===== config.mk =====
export PLATFORM = asap7
export DESIGN_NAME = pwm_multi_flat
export DESIGN_NICKNAME = d
export VERILOG_FILES = /design/src/rtl/pwm_multi_if.sv /design/src/rtl/pwm_multi.sv /design/src/flat_wrapper.sv
export SDC_FILE = /design/constraint.sdc
export NUM_CORES = 1
export LEC_CHECK = 0
export ABC_AREA = 1
export BUFFER_PORTS_ARGS = -buffer_cell BUFx2_ASAP7_75t_R
export CAP_MARGIN = 20
export CORE_AREA = 1 1 25 25.2
export CORNER = TC
export DETAILED_ROUTE_END_ITERATION = 10
export DIE_AREA = 0 0 26 26.2
export HOLD_SLACK_MARGIN = 12.0
export PLACE_DENSITY = 0.81
export SETUP_SLACK_MARGIN = 10.0
export SLEW_MARGIN = 10
export SYNTH_ARGS = -nofsm -noshare
export SYNTH_HDL_FRONTEND = slang
export SYNTH_SLANG_ARGS = --single-unit

===== constraint.sdc =====
# times in ps, capacitances in fF
create_clock -name i_clk -period 390 [get_ports i_clk]
set_input_delay 58.5 -clock i_clk [delete_from_list [all_inputs] [get_ports i_clk]]
set_output_delay 58.5 -clock i_clk [all_outputs]
set_load 0.5 [all_outputs]

===== src/rtl/pwm_multi_if.sv =====
// Register bus between a host and pwm_multi: one write or read strobe per cycle.
// Read data comes back one cycle after rd_en, qualified by rvalid.
interface pwm_multi_if #(
  parameter int ADDR_W = 4,
  parameter int CNT_W  = 16
);
  logic              wr_en;
  logic              rd_en;
  logic [ADDR_W-1:0] addr;
  logic [CNT_W-1:0]  wdata;
  logic [CNT_W-1:0]  rdata;
  logic              rvalid;

  modport master (output wr_en, rd_en, addr, wdata, input rdata, rvalid);
  modport slave  (input wr_en, rd_en, addr, wdata, output rdata, rvalid);
endinterface


===== src/rtl/pwm_multi.sv =====
// pwm_multi: N-channel PWM generator, edge- or center-aligned, with staged
// PERIOD/DUTY registers that are copied into active shadows only at a period
// boundary or when the block is enabled.
//
// state   | meaning
// ST_IDLE | counter held at 0 (disabled or P==0), or first count after enable
// ST_UP   | counting up (edge mode always, center mode 0..P)
// ST_DOWN | center mode, counting down P-1..1
//
// Center-mode outputs are high for 2*D cycles of the 2*P period, placed
// symmetrically around the turn-around point (cnt==P).
module pwm_multi #(
  parameter int N_CH   = 4,
  parameter int CNT_W  = 16,
  parameter int ADDR_W = 4
) (
  input  logic            i_clk,
  input  logic            i_rst,
  pwm_multi_if.slave      bus,
  output logic [N_CH-1:0] o_pwm_out,
  output logic            o_err_irq
);

  typedef enum logic [1:0] {ST_IDLE, ST_UP, ST_DOWN} state_t;

  localparam logic [ADDR_W-1:0] A_CTRL = ADDR_W'(0);
  localparam logic [ADDR_W-1:0] A_PER  = ADDR_W'(1);
  localparam logic [ADDR_W-1:0] A_STAT = ADDR_W'(2);
  localparam logic [CNT_W-1:0]  ONE    = CNT_W'(1);

  state_t            r_state, w_state_nxt;
  logic              r_en, r_center, r_center_act;
  logic [CNT_W-1:0]  r_per_stg, r_per_act, r_cnt, w_cnt_nxt;
  logic [CNT_W-1:0]  r_duty_stg [N_CH];
  logic [CNT_W-1:0]  r_duty_act [N_CH];
  logic [CNT_W-1:0]  w_duty_ld  [N_CH];
  logic [N_CH-1:0]   r_err, w_over, w_w1c, w_hi, r_pwm;
  logic              r_irq, r_rvalid;
  logic [CNT_W-1:0]  r_rdata, w_rd_mux;
  logic              w_wr_ctrl, w_en_rise, w_bnd, w_load;

  assign w_wr_ctrl = bus.wr_en && (bus.addr == A_CTRL);
  assign w_en_rise = w_wr_ctrl && bus.wdata[0] && !r_en;
  assign w_load    = w_en_rise || w_bnd;
  assign w_w1c     = (bus.wr_en && (bus.addr == A_STAT)) ? N_CH'(bus.wdata) : '0;

  // Staged duty clamped to staged period; overflow flags feed ERR at load time
  always_comb begin
    w_over    = '0;
    w_duty_ld = r_duty_stg;
    for (int i = 0; i < N_CH; i++) begin
      w_over[i] = r_duty_stg[i] > r_per_stg;
      if (w_over[i]) w_duty_ld[i] = r_per_stg;
    end
  end

  // Counter next-state: direction, next count and period boundary detect
  always_comb begin
    w_state_nxt = r_state;
    w_cnt_nxt   = r_cnt;
    w_bnd       = 1'b0;
    if (!r_en) begin
      w_state_nxt = ST_IDLE;
      w_cnt_nxt   = '0;
    end else if (r_per_act == '0) begin
      w_state_nxt = ST_IDLE;
      w_cnt_nxt   = '0;
      w_bnd       = 1'b1;
    end else if (r_state == ST_DOWN) begin
      if (r_cnt == ONE) begin
        w_bnd       = 1'b1;
        w_cnt_nxt   = '0;
        w_state_nxt = ST_UP;
      end else begin
        w_cnt_nxt = r_cnt - ONE;
      end
    end else if (!r_center_act) begin
      w_state_nxt = ST_UP;
      if (r_cnt == r_per_act - ONE) begin
        w_bnd     = 1'b1;
        w_cnt_nxt = '0;
      end else begin
        w_cnt_nxt = r_cnt + ONE;
      end
    end else if (r_cnt == r_per_act) begin
      if (r_per_act == ONE) begin
        // P==1 has no down leg: the peak itself closes the period
        w_bnd       = 1'b1;
        w_cnt_nxt   = '0;
        w_state_nxt = ST_UP;
      end else begin
        w_cnt_nxt   = r_cnt - ONE;
        w_state_nxt = ST_DOWN;
      end
    end else begin
      w_cnt_nxt   = r_cnt + ONE;
      w_state_nxt = ST_UP;
    end
  end

  // Per-channel compare; D==P is forced high so center mode stays 100% at the peak
  always_comb begin
    w_hi = '0;
    for (int i = 0; i < N_CH; i++) begin
      if (r_duty_act[i] == r_per_act)
        w_hi[i] = 1'b1;
      else if (!r_center_act)
        w_hi[i] = r_cnt < r_duty_act[i];
      else if (r_state == ST_DOWN)
        w_hi[i] = r_cnt >= (r_per_act - r_duty_act[i]);
      else
        w_hi[i] = r_cnt > (r_per_act - r_duty_act[i]);
    end
  end

  // Read mux over staging registers, status and control
  always_comb begin
    w_rd_mux = '0;
    case (bus.addr)
      A_CTRL: w_rd_mux = CNT_W'({r_center, r_en});
      A_PER:  w_rd_mux = r_per_stg;
      A_STAT: w_rd_mux = CNT_W'(r_err);
      default: begin
        for (int i = 0; i < N_CH; i++)
          if (bus.addr == ADDR_W'(4 + i)) w_rd_mux = r_duty_stg[i];
      end
    endcase
  end

  // Counter state register
  always_ff @(posedge i_clk) begin
    if (i_rst) begin
      r_state <= ST_IDLE;
      r_cnt   <= '0;
    end else begin
      r_state <= w_state_nxt;
      r_cnt   <= w_cnt_nxt;
    end
  end

  // Register file, shadow loads, status, outputs and read return
  always_ff @(posedge i_clk) begin
    if (i_rst) begin
      r_en         <= 1'b0;
      r_center     <= 1'b0;
      r_center_act <= 1'b0;
      r_per_stg    <= '0;
      r_per_act    <= '0;
      r_err        <= '0;
      r_pwm        <= '0;
      r_irq        <= 1'b0;
      r_rdata      <= '0;
      r_rvalid     <= 1'b0;
      for (int i = 0; i < N_CH; i++) begin
        r_duty_stg[i] <= '0;
        r_duty_act[i] <= '0;
      end
    end else begin
      if (w_wr_ctrl) begin
        r_en     <= bus.wdata[0];
        r_center <= bus.wdata[1];
      end
      if (bus.wr_en && (bus.addr == A_PER)) r_per_stg <= bus.wdata;
      for (int i = 0; i < N_CH; i++)
        if (bus.wr_en && (bus.addr == ADDR_W'(4 + i))) r_duty_stg[i] <= bus.wdata;

      if (w_load) begin
        r_per_act    <= r_per_stg;
        r_duty_act   <= w_duty_ld;
        // enabling picks up the mode written together with EN
        r_center_act <= w_en_rise ? bus.wdata[1] : r_center;
      end

      // hardware set wins over a same-cycle clear
      r_err <= (r_err & ~w_w1c) | (w_load ? w_over : '0);
      r_irq <= |r_err;
      r_pwm <= (r_en && (r_per_act != '0)) ? w_hi : '0;

      r_rvalid <= bus.rd_en;
      if (bus.rd_en) r_rdata <= w_rd_mux;
    end
  end

  assign o_pwm_out  = r_pwm;
  assign o_err_irq  = r_irq;
  assign bus.rdata  = r_rdata;
  assign bus.rvalid = r_rvalid;

endmodule


===== src/flat_wrapper.sv =====
// flat-port wrapper written by rule: the top's interface ports become plain ports
module pwm_multi_flat 
#(
  parameter int N_CH   = 4,
  parameter int CNT_W  = 16,
  parameter int ADDR_W = 4
)
  (i_clk, i_rst, o_pwm_out, o_err_irq, bus_wr_en, bus_rd_en, bus_addr, bus_wdata, bus_rdata, bus_rvalid);
  pwm_multi_if #(.ADDR_W(ADDR_W), .CNT_W(CNT_W)) bus_i ();
  input  logic i_clk;
  input  logic i_rst;
  output logic [N_CH-1:0] o_pwm_out;
  output logic o_err_irq;
  input wire logic [$bits(bus_i.wr_en)-1:0] bus_wr_en;
  input wire logic [$bits(bus_i.rd_en)-1:0] bus_rd_en;
  input wire logic [$bits(bus_i.addr)-1:0] bus_addr;
  input wire logic [$bits(bus_i.wdata)-1:0] bus_wdata;
  output wire logic [$bits(bus_i.rdata)-1:0] bus_rdata;
  output wire logic [$bits(bus_i.rvalid)-1:0] bus_rvalid;
  assign bus_i.wr_en = bus_wr_en;
  assign bus_i.rd_en = bus_rd_en;
  assign bus_i.addr = bus_addr;
  assign bus_i.wdata = bus_wdata;
  assign bus_rdata = bus_i.rdata;
  assign bus_rvalid = bus_i.rvalid;
  pwm_multi #(.N_CH(N_CH), .CNT_W(CNT_W), .ADDR_W(ADDR_W)) u_core (.i_clk(i_clk), .i_rst(i_rst), .bus(bus_i), .o_pwm_out(o_pwm_out), .o_err_irq(o_err_irq));
endmodule

==> impl_metrics.env, run 1 <==
export IMPL_power_mw=1.74
export IMPL_cts_buffers_inserted=14
export IMPL_cts_buffer_depth=3
export IMPL_io_buffers=45
export IMPL_peakVddDrop_uv=3530
export IMPL_grt_pass1_wl_mm=13.3
export IMPL_post_place_ws_ps=-44.8
export IMPL_synthDistinctLibCells=39
export IMPL_fp_dieH_um=26.2
export IMPL_leakage_nw=473
export IMPL_hold_viol=0
export IMPL_ys_flop_type="DFFHQNx1"
export IMPL_m2_length_mm=2.91
export IMPL_vias=27900
export IMPL_grt_overflow_total=0
export IMPL_coreArea_um2=575
export IMPL_fmax_mhz=2320
export IMPL_gp_congestion=0.690
export IMPL_synth_top_cell_by_area="DFFHQNx1"
export IMPL_max_cap_viol_count=0
export IMPL_crit_family="simple AND/OR/NAND/NOR gates"
export IMPL_htreeDepth=1
export IMPL_clk_pin_slew_ps=22
export IMPL_min_path_type="in -> reg"
export IMPL_finalMaxSlewViolations=0
export IMPL_worst_pin_slew_ps=203
export IMPL_relSlewSlack=0.365
export IMPL_syn_instance_count=2982
export IMPL_path_cells="BUFx3 > INVx2 > BUFx6f > OR3x1 > NAND3x1 > NOR2x1 > NAND2x1 > NOR3x1 > NAND2x1 > NOR2x1 > AOI21x1 > OAI21x1 > AOI21x1 > BUFx6f > BUFx12f > NAND2x1 > AOI21x1"
export IMPL_layout_nets=3403
export IMPL_drtAntennaViolNets=0
export IMPL_ys_ff_latch=207
export IMPL_wl_mm=8.84
export IMPL_initial_core_util=0.572
export IMPL_cts_root_buffer="BUFx8"
export IMPL_yosys_warnings=1
export IMPL_die_x_um=26
export IMPL_rsz0062_at_grt="yes"
export IMPL_r2r_cells=17
export IMPL_worstPathArrival_ps=495
export IMPL_grt_pass1_vias=25100
export IMPL_start_kind="register"
export IMPL_setup_viol=104
export IMPL_wl_m3_mm=4.50
export IMPL_end_kind="register"
export IMPL_die_area_um2=681
export IMPL_syn_to_final_growth_pct=16.6
export IMPL_drc_errors=0
export IMPL_yosys_top_cells_area="DFFHQNx1 18%, NAND2x1 15%, OAI21x1 9.7%, AOI21x1 9.3%, NOR2x1 8.3%"
export IMPL_drive_gt1_frac=0.328
export IMPL_syn_cell_area_um2=329
export IMPL_min_delay_path_depth=3
export IMPL_fillers=2656
export IMPL_rows=89
export IMPL_cts_tree="done"
export IMPL_p_per_area_mw_per_mm2=4550
export IMPL_ys_async_sr_fraction=0
export IMPL_clk_latency_ps=90
export IMPL_yosysMostFrequentCell="NAND2x1"
export IMPL_fin_crit_sh=1.11
export IMPL_clock_sinks=207
export IMPL_layout_setup_ws_ps=-41.9
export IMPL_synth_top_area_frac=0.184
export IMPL_routedWlPerCell_um=2.48
export IMPL_grt_max_degree=43
export IMPL_finalSetupTns_ps=-3158
export IMPL_critical_path_class="reg -> reg"
export IMPL_drt_iter0_markers=591
export IMPL_dp_hpwl_mm=7.21
export IMPL_path_max_fanout=13
export IMPL_crit_buf_inv=5
export IMPL_dr_pass1_iters=4
export IMPL_violations="negative setup slack"
export IMPL_finalCriticalPeriod_ps=432
export IMPL_detail_route_vias_per_cell=7.83
export IMPL_wl_m4_mm=1.16
export IMPL_ys_seq_area_frac=0.184
export IMPL_cp_slowest_stage_delay_ps=72
export IMPL_globalRouteTotalUtil=0.154
export IMPL_avgSynthCellArea_um2=0.110
export IMPL_status="finished with violations"
export IMPL_antennaDiodeCount=0
export IMPL_synthTopCellsByCount="550 x NAND2x1, 391 x INVx1, 311 x NOR2x1"
export IMPL_num_io_pins=46
export IMPL_skew_ps=11.0
export IMPL_cp_depth=17
export IMPL_cp_slowest_cell="DFFHQNx2"
export IMPL_cp_data_required_time_ps=453
export IMPL_syn_num_nets=3010
export IMPL_utilization=0.666
==> cells by family (layout without fill, tap and decap cells) <==
| kind of cell | after synthesis | in the layout | share of synthesized area |
|---|---|---|---|
| and+or+nand+nor | 1107 | 1107 | 0.307 |
| DFF | 207 | 207 | 0.184 |
| xor gates and xnor gates | 195 | 195 | 0.0952 |
| AOI/OAI and AO/OA | 876 | 876 | 0.308 |
| adders and majority gates | 33 | 33 | 0.0141 |
| buffers and inverters | 564 | 965 | 0.0921 |
==> final timing paths <==
path,startpoint,slack [ps],end
max reg2reg,u_core.r_per_act[0],-42,u_core.r_duty_act[28]
max,u_core.r_per_act[0],-42,u_core.r_duty_act[28]
min,bus_wdata[5],22,u_core.r_duty_stg[21]
min reg2reg,u_core.bus.rdata[12],63,u_core.bus.rdata[12]
==> through the flow <==
step / std cells / cell area [µm²] / hold slack, ps
CTS: 3545 / 380 / 18.3
global placement: 3481 / 367 / 60.9
finish: 3561 / 383 / 21.6
detailed placement: 3481 / 367 / 61.5
floorplan: 2982 / 330 / 58.2
global route: 3561 / 383 / 17.6
==> layout by cell type, fill, tap and decap left out, types with 15 or more instances in the layout <==
master and count:
NAND2x1 517, DFFHQNx1 206, AO32x1 18, MAJx2 29, BUFx6f 62, OAI21x1 273, AND2x2 73, XNOR2x2 81
OA211x2 88, NOR2x1 305, AND3x1 38, XOR2x2 114, OR3x1 33, NAND2x2 36, OA21x2 77, BUFx3 402
AOI22x1 27, INVx1 383, AO21x1 78, AND4x1 19, OAI22x1 15, NAND3x1 28, AOI21x1 261, BUFx2 63
AO221x1 17
==> state kept, by name, indices dropped and copies added, names as in the netlist, 2 cells and up <==
| signal | cells |
|---|---|
| u_core.r_duty_stg | 64 |
| u_core.r_err | 4 |
| u_core.r_state | 2 |
| u_core.bus.rdata | 16 |
| u_core.r_cnt | 16 |
| u_core.r_per_act | 16 |
| u_core.o_pwm_out | 4 |
| u_core.r_duty_act | 64 |
| u_core.r_per_stg | 16 |
==> repair_timing <==
| action | in CTS | in global routing |
|---|---|---|
| pin swaps | 42 | 40 |
| setup buffers | 16 | 15 |
| endpoints found under the hold margin | 63 | 0 |
| gates resized for setup | 72 | 25 |
| setup endpoints to repair | 104 | 105 |
| hold buffers | 17 | 0 |
| gates cloned | 7 | 1 |
==> power breakdown <==
| group | internal, mW | switching [mW] |
|---|---|---|
| clock network | 0.275 | 0.258 |
| registers | 0.643 | 0.0108 |
| logic | 0.224 | 0.332 |
| total | 1.14 | 0.601 |
==> worst reg2reg max path: stages, from the launching register on <==
cell and delay [ps]:
DFFHQNx2 72, BUFx3 26, INVx2 9, BUFx6f 24, OR3x1 36, NAND3x1 20, NOR2x1 14, NAND2x1 16
NOR3x1 18, NAND2x1 17, NOR2x1 16, AOI21x1 16, OAI21x1 14, AOI21x1 21, BUFx6f 30, BUFx12f 29
NAND2x1 19, AOI21x1 13
==> per-layer routing <==
metal,share of wire,vias up,global-route usage
M7,0,-,0
M6,0.00034,2,0
M5,0.030,4,0.0329
M4,0.13,168,0.0297
M3,0.51,2156,0.330
M2,0.33,15000,0.350
M1,-,10500,-
==> area by class of cell <==
type                            count  area, µm²  area share
Sequential cell                   207       60.4       0.158
Tap cell                          178       5.19      0.0136
Clock inverter                      6       1.39     0.00362
Multi-Input combinational cell   2211        241       0.629
Inverter                          399       17.7      0.0463
Clock buffer                       18       4.84      0.0126
Timing Repair Buffer              542       52.5       0.137
No activity file was read; power rests on OpenSTA's default activity.
==> run 2, diff against run 1 <==
- CORE_AREA: 1 1 25 25.2 -> 1 1 34.8 35
- DIE_AREA: 0 0 26 26.2 -> 0 0 35.8 36
- PLACE_DENSITY: 0.81 -> 0.49
==> run 2 against run 1 <==
Against the previous run:
- the flow still finishes with violations (negative setup slack)
- via count is 2.4% lower
- cell count is 6.9% higher
- first-iteration DRC count is 31% lower
==> impl_metrics.env, run 2 (synthesis results as in run 1) <==
export IMPL_cp_data_required_time_ps=460
export IMPL_leakage_nw=505
export IMPL_grt_max_degree=52
export IMPL_die_area_mm2=0.00129
export IMPL_utilization=0.350
export IMPL_r2r_end="u_core.r_duty_act[26]"
export IMPL_post_place_ws_ps=-47.5
export IMPL_initial_core_util=0.288
export IMPL_r2r_setup_slack_ps=-43
export IMPL_fp_dieH_um=36
export IMPL_p_per_area_mw_per_mm2=4470
export IMPL_final_common_cell="NAND2x1"
export IMPL_status="finished with violations"
export IMPL_clock_sinks=207
export IMPL_end_kind="register"
export IMPL_fin_crit_sh=1.11
export IMPL_min_delay_path_depth=3
export IMPL_syn_to_final_growth_pct=21.4
export IMPL_final_area_um2=399
export IMPL_cts_root_buffer="BUFx8"
export IMPL_cts_buffers_inserted=15
export IMPL_antennaDiodeCount=0
export IMPL_violations="negative setup slack"
export IMPL_worst_pin_slew_ps=208
export IMPL_p_sw_mw=0.619
export IMPL_critical_path_class="reg -> reg"
export IMPL_drc_errors=0
export IMPL_layout_setup_ws_ps=-43.5
export IMPL_min_delay_start="bus_wdata[11]"
export IMPL_dr_pass1_iters=5
export IMPL_p_comb_frac=0.323
export IMPL_dpl_cell_area_um2=381
export IMPL_rsz0062_at_grt="yes"
export IMPL_final_cell_mix="516 x NAND2x1, 481 x BUFx3, 386 x INVx1, 299 x NOR2x1, 273 x OAI21x1"
export IMPL_skew_ps=10.1
export IMPL_vias=27200
export IMPL_relSlewSlack=0.349
export IMPL_routedWlPerCell_um=2.65
export IMPL_grt_pass1_wl_mm=14.5
export IMPL_grt_pass1_vias=23500
export IMPL_drt_iter0_markers=410
export IMPL_hold_viol=0
export IMPL_r2r_cells=19
export IMPL_clk_pin_slew_ps=19
export IMPL_path_max_fanout=8
export IMPL_finalNonFillerCells=3808
export IMPL_setup_viol=104
export IMPL_finalCriticalPeriod_ps=433
export IMPL_dp_cells=3724
export IMPL_coreArea_mm2=0.00114
export IMPL_drtAntennaViolNets=0
export IMPL_grt_overflow_total=0
export IMPL_dp_hpwl_mm=8.39
export IMPL_gp_congestion=0.628
export IMPL_peakVddDrop_uv=2960
export IMPL_cts_buffer_depth=3
export IMPL_clk_latency_ps=92
export IMPL_start_kind="register"
export IMPL_cts_tree="done"
export IMPL_top_regs="u_core.r_duty_act x64, u_core.r_duty_stg x64"
export IMPL_io_buffers=45
export IMPL_min_path_type="in -> reg"
export IMPL_detail_route_vias_per_cell=7.14
export IMPL_p_int_mw=1.16
export IMPL_seqPwrFrac=0.367
export IMPL_htreeDepth=1
export IMPL_worstPathArrival_ps=503
export IMPL_clkPwrFrac=0.310
export IMPL_max_cap_viol_count=0
export IMPL_num_io_pins=46
export IMPL_fmax_mhz=2310
export IMPL_wl_mm=10.1
export IMPL_die_x_um=35.8
export IMPL_finalMaxSlewViolations=0
export IMPL_swShare=0.347
export IMPL_min_to="u_core.r_duty_stg[59]"
export IMPL_layout_nets=3514
export IMPL_drive_gt1_frac=0.352
export IMPL_reg2reg_from="u_core.r_per_act[1]"
export IMPL_globalRouteTotalUtil=0.0923
export IMPL_rows=125
export IMPL_finalHoldWorstSlack_ps=20.1
run 2: worst max path at each step:
stage	from	endpoint	slack [ps]	cells after the start
global route	u_core.r_per_act[1]	u_core.r_duty_act[44]	-52	19
floorplan	u_core.r_per_act[6]	u_core.o_pwm_out[2]	-37	15
CTS	u_core.r_per_act[5]	u_core.o_pwm_out[2]	-35	16
detailed placement	u_core.r_per_act[0]	u_core.r_duty_act[29]	-47	17
global placement	u_core.r_per_act[0]	u_core.r_duty_act[29]	-40	17
finish	u_core.r_per_act[1]	u_core.r_duty_act[26]	-43	19
run 2: repair_timing:
item,in CTS,in global routing
gates cloned,4,3
setup endpoints to repair,105,105
setup buffers,21,14
hold buffers,18,0
hold endpoints to repair,65,0
pin swaps,84,55
resized for setup,69,45
run 2: final cells by class:
| type | instances | area [µm²] |
|---|---|---|
| Fill cell | 5732 | 740 |
| Multi-Input combinational cell | 2211 | 241 |
| Timing Repair Buffer | 651 | 64.6 |
| Sequential cell | 207 | 60.4 |
| Inverter | 399 | 17.7 |
| Tap cell | 313 | 9.13 |
| Clock buffer | 20 | 5.13 |
| Clock inverter | 6 | 0.685 |
| Timing Repair inverter | 1 | 0.0437 |
run 2: stage by stage:
| step | total power [mW] | setup TNS, ps |
|---|---|---|
| 6_report | 1.78 | -3550 |
| 5_1_grt | 1.84 | -4616 |
| 4_1_cts | 1.79 | -2981 |
| 3_5_place_dp | 1.24 | -4135 |
| 3_3_place_gp | 1.24 | -3467 |
| 2_1_floorplan | 1.11 | -2326 |
run 2: layer usage:
layer  GRT usage  wire length (µm)
M7             0                 0
M6             0                 0
M5       0.00642                99
M4        0.0112               525
M3         0.187              4890
M2         0.241              4560
run 2: power by group through the flow:
stage	clock [mW]	sequential, mW	combinational, mW
after CTS	0.561	0.655	0.574
after global placement	0	0.676	0.561
after detailed placement	0	0.676	0.562
after floorplan	0	0.674	0.432
final	0.553	0.654	0.577
after global routing	0.583	0.653	0.602
run 2: worst max-delay path, cell delays in order (launching register included):
cell and delay (ps):
DFFHQNx1 57, BUFx3 27, BUFx12f 18, XOR2x2 30, AOI21x1 17, INVx1 13, NAND3x1 17, NOR2x1 17
NAND2x1 18, NOR3x1 18, NAND2x1 19, NOR2x1 17, AOI21x1 15, OAI21x1 13, AOI21x1 21, BUFx6f 25
BUFx12f 19, BUFx12f 20, NAND2x1 12, AOI21x1 12
==> run 3, diff against run 2 <==
- PLACE_DENSITY: 0.49 -> 0.57
==> run 3 against run 2 <==
Against the previous run:
- the flow still finishes with violations (negative setup slack)
- clock-buffer cell count up 1
- clock skew up 0.81 ps
- final area down 1.4%
- combinational power down 2%
- critical path depth down 2
- setup slack worse by 0.86 ps
- register-to-register slack about the same
- sequential share of layout area up 0.21 points
- sequential cell count unchanged
- via count down 0.69%
- largest cell class unchanged
==> impl_metrics.env, run 3 (synthesis results as in run 1) <==
export IMPL_cts_root_buffer="BUFx8"
export IMPL_m2_length_mm=4.00
export IMPL_gp_congestion=0.583
export IMPL_wl_mm=9.54
export IMPL_layout_setup_ws_ps=-44.3
export IMPL_dp_cells=3680
export IMPL_vias=27000
export IMPL_seqPwrFrac=0.370
export IMPL_p_int_mw=1.17
export IMPL_end_kind="register"
export IMPL_clk_pin_slew_ps=18
export IMPL_peakVddDrop_uv=2480
export IMPL_cp_slowest_cell="DFFHQNx1"
export IMPL_cts_tree="done"
export IMPL_htreeDepth=1
export IMPL_swShare=0.339
export IMPL_final_cell_mix="493 x NAND2x1, 450 x BUFx3, 387 x INVx1, 304 x NOR2x1, 273 x OAI21x1"
export IMPL_r2r_setup_slack_ps=-44
export IMPL_drc_errors=0
export IMPL_min_path_type="in -> reg"
export IMPL_path_max_fanout=7
export IMPL_critical_path_class="reg -> reg"
export IMPL_dr_pass1_iters=4
export IMPL_setup_viol=104
export IMPL_worst_pin_slew_ps=249
export IMPL_die_x_um=35.8
export IMPL_max_cap_viol_count=0
export IMPL_status="finished with violations"
export IMPL_cp_slowest_stage_delay_ps=65
export IMPL_hold_viol=0
export IMPL_power_mw=1.77
export IMPL_path_cells="BUFx3 > XOR2x2 > AOI21x1 > INVx1 > NAND3x1 > NOR2x1 > NAND2x1 > NOR3x1 > NAND2x1 > NOR2x1 > AOI21x1 > OAI21x1 > AOI21x1 > BUFx6f > BUFx12f > NAND2x1 > AOI21x1"
export IMPL_coreArea_mm2=0.00114
export IMPL_grt_pass1_wl_mm=14.0
export IMPL_start_kind="register"
export IMPL_routedWlPerCell_um=2.54
export IMPL_top_regs="u_core.r_duty_act x64, u_core.r_duty_stg x64"
export IMPL_drt_iter0_markers=298
export IMPL_cts_buffer_depth=3
export IMPL_fp_dieH_um=36
export IMPL_utilization=0.345
export IMPL_wl_m3_mm=4.67
export IMPL_clock_sinks=207
export IMPL_cp_data_required_time_ps=455
export IMPL_p_per_area_mw_per_mm2=4500
export IMPL_fin_crit_sh=1.11
export IMPL_worstPathArrival_ps=500
export IMPL_clk_latency_ps=92
export IMPL_p_comb_frac=0.321
export IMPL_drtAntennaViolNets=0
export IMPL_initial_core_util=0.288
export IMPL_dp_hpwl_mm=7.99
export IMPL_wl_m4_um=779
export IMPL_fmax_mhz=2300
export IMPL_final_common_cell="NAND2x1"
export IMPL_drive_gt1_frac=0.346
export IMPL_rows=125
export IMPL_skew_ps=10.9
export IMPL_leakage_nw=488
export IMPL_crit_family="simple AND/OR/NAND/NOR gates"
export IMPL_path_common_cell="AOI21x1"
export IMPL_post_place_ws_ps=-46.5
export IMPL_p_sw_mw=0.600
export IMPL_cts_buffers_inserted=14
export IMPL_finalSetupTns_ps=-3381
export IMPL_syn_to_final_growth_pct=19.7
export IMPL_layout_nets=3462
export IMPL_relSlewSlack=0.223
export IMPL_finalNonFillerCells=3755
export IMPL_num_io_pins=46
export IMPL_grt_overflow_total=0
export IMPL_die_area_mm2=0.00129
export IMPL_grt_max_degree=72
export IMPL_grt_pass1_vias=23500
export IMPL_clkPwrFrac=0.309
export IMPL_detail_route_vias_per_cell=7.19
export IMPL_violations="negative setup slack"
export IMPL_rsz0062_at_grt="yes"
export IMPL_globalRouteTotalUtil=0.0879
export IMPL_finalMaxSlewViolations=0
export IMPL_crit_buf_inv=4
export IMPL_finalCriticalPeriod_ps=434
export IMPL_antennaDiodeCount=0
export IMPL_io_buffers=45
==> run 3: cell count changes in the layout (fill, tap and decap cells not counted), moves of 5 or more <==
cell / delta
NAND2x2: +23
BUFx3: -31
NAND2x1: -23
NOR2x1: +5
BUFx6f: -6
BUFx12f: -10
NOR2x2: -5
==> run 3: power groups by stage <==
| stage | Clock (mW) | Combinational, mW | Sequential, mW |
|---|---|---|---|
| final | 0.546 | 0.568 | 0.655 |
| after global routing | 0.573 | 0.593 | 0.653 |
| after CTS | 0.554 | 0.567 | 0.655 |
| after detailed placement | 0 | 0.557 | 0.676 |
| after global placement | 0 | 0.555 | 0.676 |
| after floorplan | 0 | 0.432 | 0.674 |
==> run 3: timing repair <==
action,in CTS,in global routing
resized for setup,89,34
hold buffers,17,0
setup endpoints to repair,104,104
cloned,8,1
pin swaps,35,29
setup buffers,18,9
endpoints found under the hold margin,67,0
==> run 3: per-stage QoR <==
step           instance area (µm²)  hold slack (ps)
6_report                       393             20.6
5_1_grt                        393             14.1
4_1_cts                        391             13.8
3_5_place_dp                   377             65.7
3_3_place_gp                   377             66.1
2_1_floorplan                  330             58.2
==> run 3: layout make-up <==
type / count / area [µm²]
fillers: 5555 / 746
flip-flops and latches: 207 / 60.4
repair buffers: 601 / 58.1
clock buffers: 21 / 5.32
inverters: 399 / 17.7
multi-input cells: 2211 / 242
clock inverters: 3 / 0.583
well taps: 313 / 9.13
==> run 3: path summary, 6_finish.rpt <==
| path | start | to | cells after the start |
|---|---|---|---|
| max | u_core.r_per_act[1] | u_core.r_duty_act[12] | 17 |
| min | bus_wdata[8] | u_core.r_per_stg[8] | 3 |
| max reg2reg | u_core.r_per_act[1] | u_core.r_duty_act[12] | 17 |
| min reg2reg | u_core.bus.rdata[12] | u_core.bus.rdata[12] | 1 |
==> run 3: worst register-to-register path, stage delays in order (launching register included) <==
cell and delay [ps]:
DFFHQNx1 65, BUFx3 35, XOR2x2 35, AOI21x1 17, INVx1 13, NAND3x1 16, NOR2x1 17, NAND2x1 16
NOR3x1 18, NAND2x1 16, NOR2x1 15, AOI21x1 17, OAI21x1 17, AOI21x1 28, BUFx6f 29, BUFx12f 31
NAND2x1 14, AOI21x1 13
==> run 3: metal layers <==
layer | GRT usage | vias to the layer above | part of all wire
M4 | 0.0135 | 66 | 0.082
M6 | 0 | 0 | 0
M3 | 0.180 | 1258 | 0.49
M2 | 0.225 | 15100 | 0.42
M7 | 0 | - | 0
M1 | - | 10600 | -
M5 | 0.00602 | 0 | 0.0094
